--- config.mk ---
export PLATFORM = asap7
export DESIGN_NAME = adder_share_ctrl
export DESIGN_NICKNAME = d
export VERILOG_FILES = /design/src/rtl/adder_share_ctrl.sv
export SDC_FILE = /design/constraint.sdc
export NUM_CORES = 1
export LEC_CHECK = 0
export BUFFER_PORTS_ARGS = -buffer_cell BUFx4_ASAP7_75t_R
export CAP_MARGIN = 20
export CORE_MARGIN = 1
export CORE_UTILIZATION = 54
export CORNER = BC
export DETAILED_ROUTE_END_ITERATION = 16
export PLACE_DENSITY = 0.94
export RECOVER_POWER = 25
export SYNTH_ARGS = -nofsm -noshare
export SYNTH_HDL_FRONTEND = slang
export SYNTH_SLANG_ARGS = --single-unit
--- constraint.sdc ---
# times in ps, capacitances in fF
create_clock -name clk -period 253 [get_ports clk]
set_input_delay 12.65 -clock clk [delete_from_list [all_inputs] [get_ports clk]]
set_output_delay 12.65 -clock clk [all_outputs]
set_load 0.5 [all_outputs]
--- src/rtl/adder_share_ctrl.sv ---
// Round-robin sequencer sharing one registered three-operand adder core
// between two requesters, with a valid/ready response channel.
module adder_share_ctrl #(
  parameter int W       = 3,
  parameter int SUM_W   = 6,
  parameter int ADD_LAT = 2
) (
  input  logic             clk,
  input  logic             rst,
  input  logic             req0_valid,
  output logic             req0_ready,
  input  logic [W-1:0]     req0_a,
  input  logic [W-1:0]     req0_b,
  input  logic [W-1:0]     req0_c,
  input  logic             req1_valid,
  output logic             req1_ready,
  input  logic [W-1:0]     req1_a,
  input  logic [W-1:0]     req1_b,
  input  logic [W-1:0]     req1_c,
  output logic [W-1:0]     add_a,
  output logic [W-1:0]     add_b,
  output logic [W-1:0]     add_c,
  input  logic [SUM_W-1:0] add_sum,
  input  logic             add_carry,
  output logic             rsp_valid,
  input  logic             rsp_ready,
  output logic             rsp_id,
  output logic [SUM_W-1:0] rsp_sum,
  output logic             rsp_carry,
  output logic             busy
);

  typedef enum logic [1:0] {
    ST_IDLE = 2'd0,
    ST_WAIT = 2'd1,
    ST_RESP = 2'd2
  } state_t;

  localparam logic [3:0] LAT_M1 = 4'(ADD_LAT - 1);

  state_t           r_state;
  logic             r_last_grant;
  logic [3:0]       r_cnt;
  logic [W-1:0]     r_add_a;
  logic [W-1:0]     r_add_b;
  logic [W-1:0]     r_add_c;
  logic             r_rsp_valid;
  logic             r_rsp_id;
  logic [SUM_W-1:0] r_rsp_sum;
  logic             r_rsp_carry;

  logic             w_grant_vld;
  logic             w_winner;
  logic             w_idle;
  logic [W-1:0]     w_op_a;
  logic [W-1:0]     w_op_b;
  logic [W-1:0]     w_op_c;

  // Arbitration: a lone requester wins; on contention the one not served last wins.
  always_comb begin
    w_grant_vld = 1'b0;
    w_winner    = 1'b0;
    if (req0_valid && req1_valid) begin
      w_grant_vld = 1'b1;
      w_winner    = ~r_last_grant;
    end else if (req0_valid) begin
      w_grant_vld = 1'b1;
      w_winner    = 1'b0;
    end else if (req1_valid) begin
      w_grant_vld = 1'b1;
      w_winner    = 1'b1;
    end else begin
      w_grant_vld = 1'b0;
      w_winner    = 1'b0;
    end
  end

  assign w_idle     = (r_state == ST_IDLE);
  assign w_op_a     = w_winner ? req1_a : req0_a;
  assign w_op_b     = w_winner ? req1_b : req0_b;
  assign w_op_c     = w_winner ? req1_c : req0_c;
  assign req0_ready = w_idle && w_grant_vld && !w_winner;
  assign req1_ready = w_idle && w_grant_vld && w_winner;

  // Sequencer: grant, wait the core latency, hold the response until accepted.
  always_ff @(posedge clk) begin
    if (rst) begin
      r_state      <= ST_IDLE;
      r_last_grant <= 1'b1;
      r_cnt        <= 4'd0;
      r_add_a      <= {W{1'b0}};
      r_add_b      <= {W{1'b0}};
      r_add_c      <= {W{1'b0}};
      r_rsp_valid  <= 1'b0;
      r_rsp_id     <= 1'b0;
      r_rsp_sum    <= {SUM_W{1'b0}};
      r_rsp_carry  <= 1'b0;
    end else begin
      case (r_state)
        ST_IDLE: begin
          if (w_grant_vld) begin
            r_add_a      <= w_op_a;
            r_add_b      <= w_op_b;
            r_add_c      <= w_op_c;
            r_rsp_id     <= w_winner;
            r_last_grant <= w_winner;
            r_cnt        <= LAT_M1;
            r_state      <= ST_WAIT;
          end
        end
        ST_WAIT: begin
          if (r_cnt == 4'd0) begin
            r_rsp_sum   <= add_sum;
            r_rsp_carry <= add_carry;
            r_rsp_valid <= 1'b1;
            r_state     <= ST_RESP;
          end else begin
            r_cnt <= r_cnt - 4'd1;
          end
        end
        ST_RESP: begin
          if (r_rsp_valid && rsp_ready) begin
            r_rsp_valid <= 1'b0;
            r_state     <= ST_IDLE;
          end
        end
        default: begin
          r_rsp_valid <= 1'b0;
          r_state     <= ST_IDLE;
        end
      endcase
    end
  end

  assign add_a     = r_add_a;
  assign add_b     = r_add_b;
  assign add_c     = r_add_c;
  assign rsp_valid = r_rsp_valid;
  assign rsp_id    = r_rsp_id;
  assign rsp_sum   = r_rsp_sum;
  assign rsp_carry = r_rsp_carry;
  assign busy      = !w_idle;

endmodule
==> results of run 1 <==
[area by class of cell]
cell class / instances / area share [%]
clock buffer: 4 / 1.21
inverter: 28 / 5.39
multi-input combinational: 69 / 34.0
sequential: 25 / 30.3
tap: 40 / 4.85
timing repair buffer: 60 / 24.2
[flip-flops by register name (all words and copies together) (netlist names)]
name / cells
add_a: 3
add_c: 3
r_cnt: 4
r_last_grant: 1
rsp_sum: 6
rsp_valid: 1
add_b: 3
r_state: 2
rsp_carry: 1
rsp_id: 1
[critical path, stage by stage (launching register included)]
cell      delay (ps)
DFFHQNx1          53
INVx2             15
OR5x1             68
OA211x2           51
NOR2x1             8
[through the flow]
step                      setup slack (ps)  total power, W  util [%]  instances
after CTS                             50.3        0.000507      78.6        226
after global routing                  45.4        0.000521      78.6        226
after floorplan                       86.1        0.000380         -        130
after global placement                51.4        0.000439      75.2        212
final                                 50.2        0.000505      78.6        226
after detailed placement              47.9        0.000442      75.2        212
[worst max path at each step]
| stage | startpoint | end | slack (ps) | depth (start not counted) |
|---|---|---|---|---|
| 2_1_floorplan | r_state[1]$_SDFFE_PP0P_ | rsp_sum[5]$_SDFFE_PP0P_ | 86 | 6 |
| 3_3_place_gp | r_state[1]$_SDFFE_PP0P_ | rsp_valid$_SDFFE_PP0P_ | 51 | 4 |
| 3_5_place_dp | r_state[1]$_SDFFE_PP0P_ | rsp_valid$_SDFFE_PP0P_ | 48 | 4 |
| 4_1_cts | r_state[1]$_SDFFE_PP0P_ | rsp_valid$_SDFFE_PP0P_ | 50 | 4 |
| 5_1_grt | r_cnt[0]$_SDFFE_PP0P_ | rsp_valid$_SDFFE_PP0P_ | 45 | 4 |
| 6_report | r_state[1]$_SDFFE_PP0P_ | rsp_valid$_SDFFE_PP0P_ | 50 | 4 |
[placed cells by master, fill, tap and decap left out, types with 6 or more instances in the layout]
master / netlist / layout
BUFx2: 3 / 14
DFFHQNx1: 25 / 25
BUFx4: 0 / 50
AO222x2: 6 / 6
NAND2x1: 8 / 8
AO21x1: 6 / 6
OA21x2: 6 / 6
OA211x2: 14 / 14
AND2x4: 7 / 7
INVx1: 26 / 26
[power by group through the flow]
stage          Sequential [W]  Combinational, W   Clock, W
2_1_floorplan        0.000221          0.000159          0
3_3_place_gp         0.000225          0.000214          0
3_5_place_dp         0.000225          0.000217          0
4_1_cts              0.000219          0.000221  0.0000660
5_1_grt              0.000221          0.000230  0.0000705
6_report             0.000219          0.000220  0.0000657
[cells by family after synthesis]
family	share of synthesized area, %
xor+xnor	0.913
simple gates	17.9
buf+inv	12.0
flops	41.5
compound gates	27.7
[routing by layer]
| metal | part of all wire (%) | vias up |
|---|---|---|
| M4 | 12 | 23 |
| M3 | 48 | 79 |
| M5 | 4.9 | 0 |
| M6 | 0 | 0 |
| M2 | 35 | 681 |
| M1 | - | 557 |
| M7 | 0 | - |
[repair_timing]
action                                  in CTS  in global routing
endpoints found under the setup margin       0                  0
setup buffers                                0                  0
hold buffers                                10                  0
endpoints found under the hold margin       12                  0
==> impl_metrics.py, run 1 <==
metrics = {
    "run_status": {
        "status": "finished clean",
    },
    "timing": {
        "fmax_ghz": 4.93,
        "period_share_pct": 80.2,
        "worst_hold_slack_ps": 7.01,
        "min_period_ps": 203,
        "setup-tns-final_ps": 0,
        "finalSetupViolCount": 0,
        "finClkSkew_ps": 2.69,
        "drv_slew": 0,
        "slew_headroom_pct": 66.3,
        "report.final.hold_viol_count": 0,
        "tightest_slew_ps": 108,
        "rsz0062_at_grt": "false",
    },
    "floorplanning": {
        "die_h_um": 7.70,
        "io_pins": 51,
        "die_area_um2": 59.3,
        "core_um2": 30.6,
        "initial_utilization_pct": 57.4,
        "die_w_um": 7.70,
        "rows": 20,
    },
    "finish": {
        "num_antenna_cells": 0,
        "ff_latch_area_um2": 7.29,
        "design_area_um2": 24.1,
        "multiInputGateArea_um2": 8.18,
        "area_delta_synth_final_pct": 36.9,
        "drive_above_1_share_pct": 55.9,
        "nFillCells": 134,
        "fin_nets": 217,
    },
    "route": {
        "drc": 0,
        "route.m3.wl_um": 173,
        "drtAntennaViolNets": 0,
        "drt_iter0_drc": 51,
        "wl_m4_um": 45,
        "first_pass_iters": 2,
        "viasPerCell": 5.93,
        "vias": 1340,
        "wl_per_cell_um": 1.61,
        "routed_wl_um": 364,
        "wl_m2_um": 126,
    },
    "grt": {
        "first_global_vias": 1379,
        "use_m4_pct": 4.95,
        "gr-usage-all-layers_pct": 7.98,
        "grt_use_m3_pct": 16.2,
        "grt_use_m2_pct": 14.0,
        "grt_max_degree": 20,
        "gr-max-usage-layer": "M3",
        "grt_pass1_wl_um": 607,
        "grt_overflow": 0,
    },
    "worst_setup_path": {
        "rr_endpoint": "rsp_valid$_SDFFE_PP0P_",
        "rr_worst_depth": 4,
        "cp-end-kind": "register",
        "crit_type": "reg2reg",
        "startpoint_type": "register",
        "r2r_setup_slack_ps": 50,
        "rr_startpoint": "r_state[1]$_SDFFE_PP0P_",
        "cp.required_ps": 284,
        "worstPathMaxFanout": 16,
        "critPathArrivalTime_ps": 234,
    },
    "power_and_ir_drop": {
        "p_switching_w": 0.000153,
        "p_sw_share_pct": 30.3,
        "vdd_drop_max_mv": 11.0,
        "p_int_w": 0.000352,
        "p_clk_share_pct": 13.0,
        "seqPwrFrac_pct": 43.4,
        "p_leak_nw": 14.8,
        "p_per_area_nw_per_um2": 21000,
        "comb_power_share_pct": 43.6,
    },
    "placement": {
        "place_hpwl_um": 282,
        "finalWeightedCongestion": 0.551,
        "io_buffers": 50,
        "placed_area_um2": 23.0,
    },
    "clock_network": {
        "ctsResizeCount": 0,
        "cts_made_buffers": 3,
        "cts_tree": "done",
        "htree_num_levels": 1,
        "clk_pin_slew_worst_paths_ps": 30,
        "cts_root_buf": "BUFx2",
        "clock_latency_ps": 36,
        "cts_buffer_depth": 2,
        "cts.sinks": 25,
    },
    "synthesis": {
        "ys_seq_elements": 25,
        "synth_largest_area_cell": "DFFHQNx1",
        "postSynthNetCount": 160,
        "synthTopCellsByCount": "INVx1 (26), DFFHQNx1 (25), OA211x2 (14)",
        "synthFlopType": "DFFHQNx1",
        "synth_warnings": 1,
        "syn_inst": 130,
        "synth.distinct_cells": 29,
        "synth_top_area_share_pct": 41.5,
        "async_flop_share_pct": 0,
        "synth_area_leaders": "DFFHQNx1 (41%), OA211x2 (9.3%), INVx1 (6.5%)",
        "ys_seq_area_share_pct": 41.5,
        "avgSynthCellArea_um2": 0.135,
        "syn_area_um2": 17.6,
        "synth_most_common_cell": "INVx1",
    },
    "hold_path": {
        "hp-class": "in2reg",
        "min_path_cells": 3,
        "hold_end": "add_c[2]$_SDFFE_PP0P_",
        "hold_path.startpoint": "req0_c[2]",
    },
    "run": {
        "cap_violations": 0,
    },
}
Note: power is estimated with default switching activity, not from simulation.
==> run 2, diff against run 1 <==
- CORE_UTILIZATION: 54 -> 45
- PLACE_DENSITY: 0.94 -> 0.85
- clock period: 253 -> 170 ps (I/O delays scaled with it)
==> impl_metrics.py, run 2 (synthesized netlist as in run 1, its figures left out) <==
metrics = {
    "run_status": {
        "status": "finished clean",
    },
    "power_and_ir_drop": {
        "p_per_area_nw_per_um2": 32600,
        "vdd_drop_max_mv": 9.70,
        "p_switching_w": 0.000246,
        "p_int_w": 0.000601,
        "p_clk_share_pct": 15.5,
        "p_sw_share_pct": 29.1,
        "seqPwrFrac_pct": 37.7,
        "p_leak_nw": 17.1,
        "comb_power_share_pct": 46.8,
        "total_power_w": 0.000848,
    },
    "placement": {
        "finalWeightedCongestion": 0.533,
        "io_buffers": 50,
        "dp_slack_ps": 3.92,
        "place_hpwl_um": 305,
    },
    "route": {
        "first_pass_iters": 2,
        "viasPerCell": 5.94,
        "vias": 1467,
        "drt_iter0_drc": 27,
        "drc": 0,
        "routed_wl_um": 402,
        "wl_per_cell_um": 1.63,
        "drtAntennaViolNets": 0,
    },
    "floorplanning": {
        "die_w_um": 8.25,
        "core_um2": 36.9,
        "rows": 22,
        "die_area_um2": 68.0,
        "io_pins": 51,
        "die_h_um": 8.25,
        "initial_utilization_pct": 47.6,
    },
    "timing": {
        "drv_slew": 0,
        "setup_slack_ps": 2.21,
        "tightest_slew_ps": 79.5,
        "setup-tns-final_ps": 0,
        "period_share_pct": 98.7,
        "rsz0062_at_grt": "true",
        "min_period_ps": 168,
        "slew_headroom_pct": 75.2,
        "finClkSkew_ps": 2.75,
        "finalSetupViolCount": 0,
        "fmax_ghz": 5.96,
        "report.final.hold_viol_count": 0,
    },
    "finish": {
        "nFillCells": 170,
        "multiInputGateArea_um2": 8.24,
        "area_delta_synth_final_pct": 48.2,
        "drive_above_1_share_pct": 61.1,
        "fin_nets": 234,
        "num_antenna_cells": 0,
        "final_common_cell": "BUFx4",
        "largest_reg_flops": 6,
        "ff_latch_area_um2": 7.32,
        "final_cell_mix": "BUFx4 (49), INVx1 (26), DFFHQNx1 (23)",
    },
    "run": {
        "cap_violations": 0,
    },
    "grt": {
        "grt_overflow": 0,
        "first_global_vias": 1450,
        "grt_pass1_wl_um": 640,
        "grt_max_degree": 16,
        "gr-usage-all-layers_pct": 7.39,
    },
    "clock_network": {
        "cts_root_buf": "BUFx2",
        "cts_made_buffers": 3,
        "cts_tree": "done",
        "cts_buffer_depth": 2,
        "clock_latency_ps": 37,
        "clk_pin_slew_worst_paths_ps": 31,
        "cts.sinks": 25,
        "htree_num_levels": 1,
    },
    "worst_setup_path": {
        "crit_type": "reg2reg",
        "cp-end-kind": "register",
        "cp.required_ps": 197,
        "critPathArrivalTime_ps": 195,
        "r2r_setup_slack_ps": 2,
        "rr_worst_depth": 6,
        "worstPathMaxFanout": 6,
        "startpoint_type": "register",
    },
    "hold_path": {
        "hp-class": "in2reg",
        "min_path_cells": 4,
    },
}
[run 2: through the flow]
stage                     hold WS [ps]  cell area (µm²)  utilization, %  std cells
after floorplan                   19.6             17.6               -        130
after global placement            25.5             23.8            64.6        223
after detailed placement          25.6             23.8            64.6        223
after CTS                         1.51             25.4            68.9        241
after global routing             0.575             26.0            70.6        247
final                             2.57             26.0            70.6        247
[run 2: timing repair]
| item | in CTS | in global routing |
|---|---|---|
| setup endpoints to repair | 2 | 8 |
| setup buffers | 5 | 5 |
| resized for setup | 2 | 3 |
| hold buffers | 9 | 0 |
| pin swaps | 2 | 5 |
| cloned | 0 | 1 |
| endpoints found under the hold margin | 13 | 0 |
[run 2: final timing paths]
check,to,start
worst max-delay path,r_cnt[1]$_SDFFE_PP0P_,r_state[1]$_SDFFE_PP0P_
worst max register to register,r_cnt[1]$_SDFFE_PP0P_,r_state[1]$_SDFFE_PP0P_
worst min-delay path,r_cnt[3]$_SDFFE_PP0P_,rst
worst min register to register,r_cnt[3]$_SDFFE_PP0P_,r_cnt[3]$_SDFFE_PP0P_
[run 2: power groups by stage]
stage / clock network, W / registers, W / logic, W
4_1_cts: 0.000133 / 0.000318 / 0.000373
3_5_place_dp: 0 / 0.000330 / 0.000348
5_1_grt: 0.000139 / 0.000322 / 0.000412
2_1_floorplan: 0 / 0.000328 / 0.000237
3_3_place_gp: 0 / 0.000330 / 0.000343
6_report: 0.000132 / 0.000319 / 0.000397
[run 2: critical path, cell delays in order (launching register included)]
cell and delay (ps):
DFFHQNx2 50, BUFx6f 16, BUFx3 13, OA211x2 33, AO21x1 19, AO21x1 18, AOI21x1 9
[run 2: final cells by class]
cell class,count,area share (%)
clock buffers,4,1.74
inverters,28,4.98
well taps,44,4.93
multi-input cells,69,31.6
flip-flops and latches,25,28.1
repair buffers,77,28.6
[run 2: layer usage]
metal	part of all wire, %	wire (µm)	up-vias	global-route usage (%)
M7	0	0	-	0
M6	0	0	0	0
M5	3.2	13	0	2.84
M4	12	49	18	3.99
M3	49	197	104	15.6
M2	35	141	754	13.6
M1	-	-	591	-
==> run 3, diff against run 2 <==
- ABC_AREA: unset -> 1
- CORE_UTILIZATION: 45 -> 47
- SETUP_SLACK_MARGIN: unset -> 10.0
==> impl_metrics.py, run 3 <==
metrics = {
    "run_status": {
        "status": "finished with violations",
        "violations": "negative hold slack",
    },
    "grt": {
        "grt_use_m3_pct": 13.3,
        "grt_overflow": 0,
        "grt_pass1_wl_um": 682,
        "first_global_vias": 1707,
        "gr-max-usage-layer": "M2",
        "gr-usage-all-layers_pct": 6.73,
        "grt_max_degree": 17,
        "grt_use_m2_pct": 13.6,
        "use_m4_pct": 2.80,
    },
    "clock_network": {
        "clock_latency_ps": 39,
        "cts_buffer_depth": 2,
        "htree_num_levels": 1,
        "cts_made_buffers": 3,
        "cts_root_buf": "BUFx2",
        "clk_pin_slew_worst_paths_ps": 36,
        "cts.sinks": 25,
        "cts_tree": "done",
    },
    "timing": {
        "min_period_ps": 163,
        "drv_slew": 0,
        "fmax_ghz": 6.13,
        "slew_headroom_pct": 70.2,
        "worst_hold_slack_ps": -0.260,
        "finalSetupViolCount": 0,
        "finClkSkew_ps": 4.73,
        "tightest_slew_ps": 95.4,
        "setup-tns-final_ps": 0,
        "setup_slack_ps": 6.91,
        "report.final.hold_viol_count": 1,
        "rsz0062_at_grt": "true",
        "period_share_pct": 95.9,
    },
    "power_and_ir_drop": {
        "seqPwrFrac_pct": 38.5,
        "p_per_area_nw_per_um2": 23800,
        "p_int_w": 0.000475,
        "p_leak_nw": 19.3,
        "p_sw_share_pct": 36.8,
        "p_clk_share_pct": 14.4,
        "p_switching_w": 0.000276,
        "comb_power_share_pct": 47.1,
        "vdd_drop_max_mv": 7.35,
    },
    "worst_setup_path": {
        "critPathBufInv": 2,
        "cp-end-kind": "primary output",
        "cp_slowest_cell": "DFFHQNx2",
        "cp-startpoint": "r_state[1]$_SDFFE_PP0P_",
        "startpoint_type": "register",
        "rr_worst_depth": 7,
        "path_common_cell": "NAND2x2",
        "rr_endpoint": "rsp_valid$_SDFFE_PP0P_",
        "crit_type": "reg2out",
        "crit_family": "flip-flops",
        "cp_cell_sequence": "NAND2x2, INVx3, NAND2x2, NOR2x1, BUFx4f",
        "worstPathMaxFanout": 4,
        "critPathArrivalTime_ps": 155,
        "slowest_delay_ps": 56,
        "cp.required_ps": 162,
        "rr_startpoint": "r_state[0]$_SDFFE_PP0P_",
        "r2r_setup_slack_ps": 12,
    },
    "finish": {
        "ff_latch_area_um2": 7.32,
        "drive_above_1_share_pct": 43.0,
        "design_area_um2": 31.7,
        "final_common_cell": "BUFx4",
        "area_delta_synth_final_pct": 41.5,
        "largest_reg_flops": 6,
        "final_cell_mix": "BUFx4 (48), INVx1 (44), BUFx2 (26)",
        "nFillCells": 222,
        "num_antenna_cells": 0,
        "fin_nets": 308,
        "utilization_pct": 68.4,
        "multiInputGateArea_um2": 12.2,
    },
    "synthesis": {
        "synth_warnings": 1,
        "synthXorXnorAreaFrac_pct": 0,
        "synth_largest_area_cell": "DFFHQNx1",
        "ys_seq_elements": 25,
        "synth_simple_gate_area_share_pct": 26.3,
        "avgSynthCellArea_um2": 0.116,
        "ys_seq_area_share_pct": 32.6,
        "postSynthNetCount": 222,
        "synth_adder_area_share_pct": 0,
        "synth_most_common_cell": "INVx1",
        "syn_area_um2": 22.4,
        "synth_comb_area_leader": "compound AO/OA/AOI/OAI gates",
        "syn_inst": 192,
        "async_flop_share_pct": 0,
        "synthFlopType": "DFFHQNx1",
        "synth.distinct_cells": 21,
        "synthTopCellsByCount": "INVx1 (44), AOI21x1 (25), DFFHQNx1 (25)",
        "synth_top_area_share_pct": 32.6,
        "synth_area_leaders": "DFFHQNx1 (33%), AOI21x1 (13%), OAI21x1 (13%)",
        "synth_compound_area_share_pct": 26.8,
    },
    "floorplanning": {
        "initial_utilization_pct": 48.3,
        "io_pins": 51,
        "rows": 25,
        "core_um2": 46.3,
        "die_area_um2": 79.2,
        "die_w_um": 8.90,
        "die_h_um": 8.90,
    },
    "placement": {
        "place_hpwl_um": 307,
        "io_buffers": 50,
        "placed_area_um2": 28.4,
        "dp_slack_ps": 11.0,
        "finalWeightedCongestion": 0.516,
    },
    "hold_path": {
        "min_path_cells": 5,
        "hp-class": "in2reg",
        "hold_path.startpoint": "req0_b[1]",
        "hold_end": "add_b[1]$_SDFFE_PP0P_",
    },
    "route": {
        "drtAntennaViolNets": 0,
        "vias": 1761,
        "routed_wl_um": 438,
        "viasPerCell": 5.39,
        "first_pass_iters": 2,
        "wl_per_cell_um": 1.34,
        "drt_iter0_drc": 2,
        "drc": 0,
    },
    "run": {
        "cap_violations": 0,
    },
}
-- run 3: kinds of logic (layout without fill, tap and decap cells) --
logic type	after synthesis	after routing
AO/OA/AOI/OAI	52	52
buffers and inverters	56	140
flip-flops	25	25
AND/OR/NAND/NOR	59	60
-- run 3: power groups by stage --
stage | logic (W) | registers [W] | clock network, W
finish | 0.000354 | 0.000290 | 0.000108
global route | 0.000371 | 0.000291 | 0.000114
CTS | 0.000338 | 0.000290 | 0.000109
detailed placement | 0.000310 | 0.000299 | 0
global placement | 0.000308 | 0.000299 | 0
floorplan | 0.000232 | 0.000298 | 0
-- run 3: metal layers --
metal  wire, µm  share of wire, %
M5           35               8.0
M6            0                 0
M7            0                 0
M2          158                36
M3          210                48
M4           34               7.8
-- run 3: worst max path at each step --
stage,endpoint,cells after the start
final,req0_ready,5
after global routing,req0_ready,5
after CTS,req0_ready,5
after detailed placement,rsp_carry$_SDFFE_PP0P_,5
after global placement,rsp_sum[1]$_SDFFE_PP0P_,5
after floorplan,rsp_sum[0]$_SDFFE_PP0P_,6
-- run 3: layout make-up --
class	instances	area share, %
Multi-Input combinational cell	112	38.5
Timing Repair Buffer	87	25.5
Sequential cell	25	23.1
Inverter	49	7.23
Tap cell	50	4.61
Clock buffer	3	0.691
Clock inverter	1	0.368
-- run 3: stage by stage --
step	total power [W]	instances
after floorplan	0.000530	192
after global placement	0.000607	289
after detailed placement	0.000609	289
after CTS	0.000737	321
after global routing	0.000776	327
final	0.000752	327
-- run 3: timing repair --
item	4_1_cts	5_1_grt
pin swaps	3	2
gates resized for setup	4	3
setup buffers	5	5
endpoints found under the hold margin	20	0
hold buffers	23	0
cloned	0	1
setup endpoints to repair	4	13
-- run 3: worst min-delay path, stage by stage --
cell	delay (ps)
BUFx4	15
INVx1	6
AOI21x1	6
OAI21x1	9
AOI21x1	7
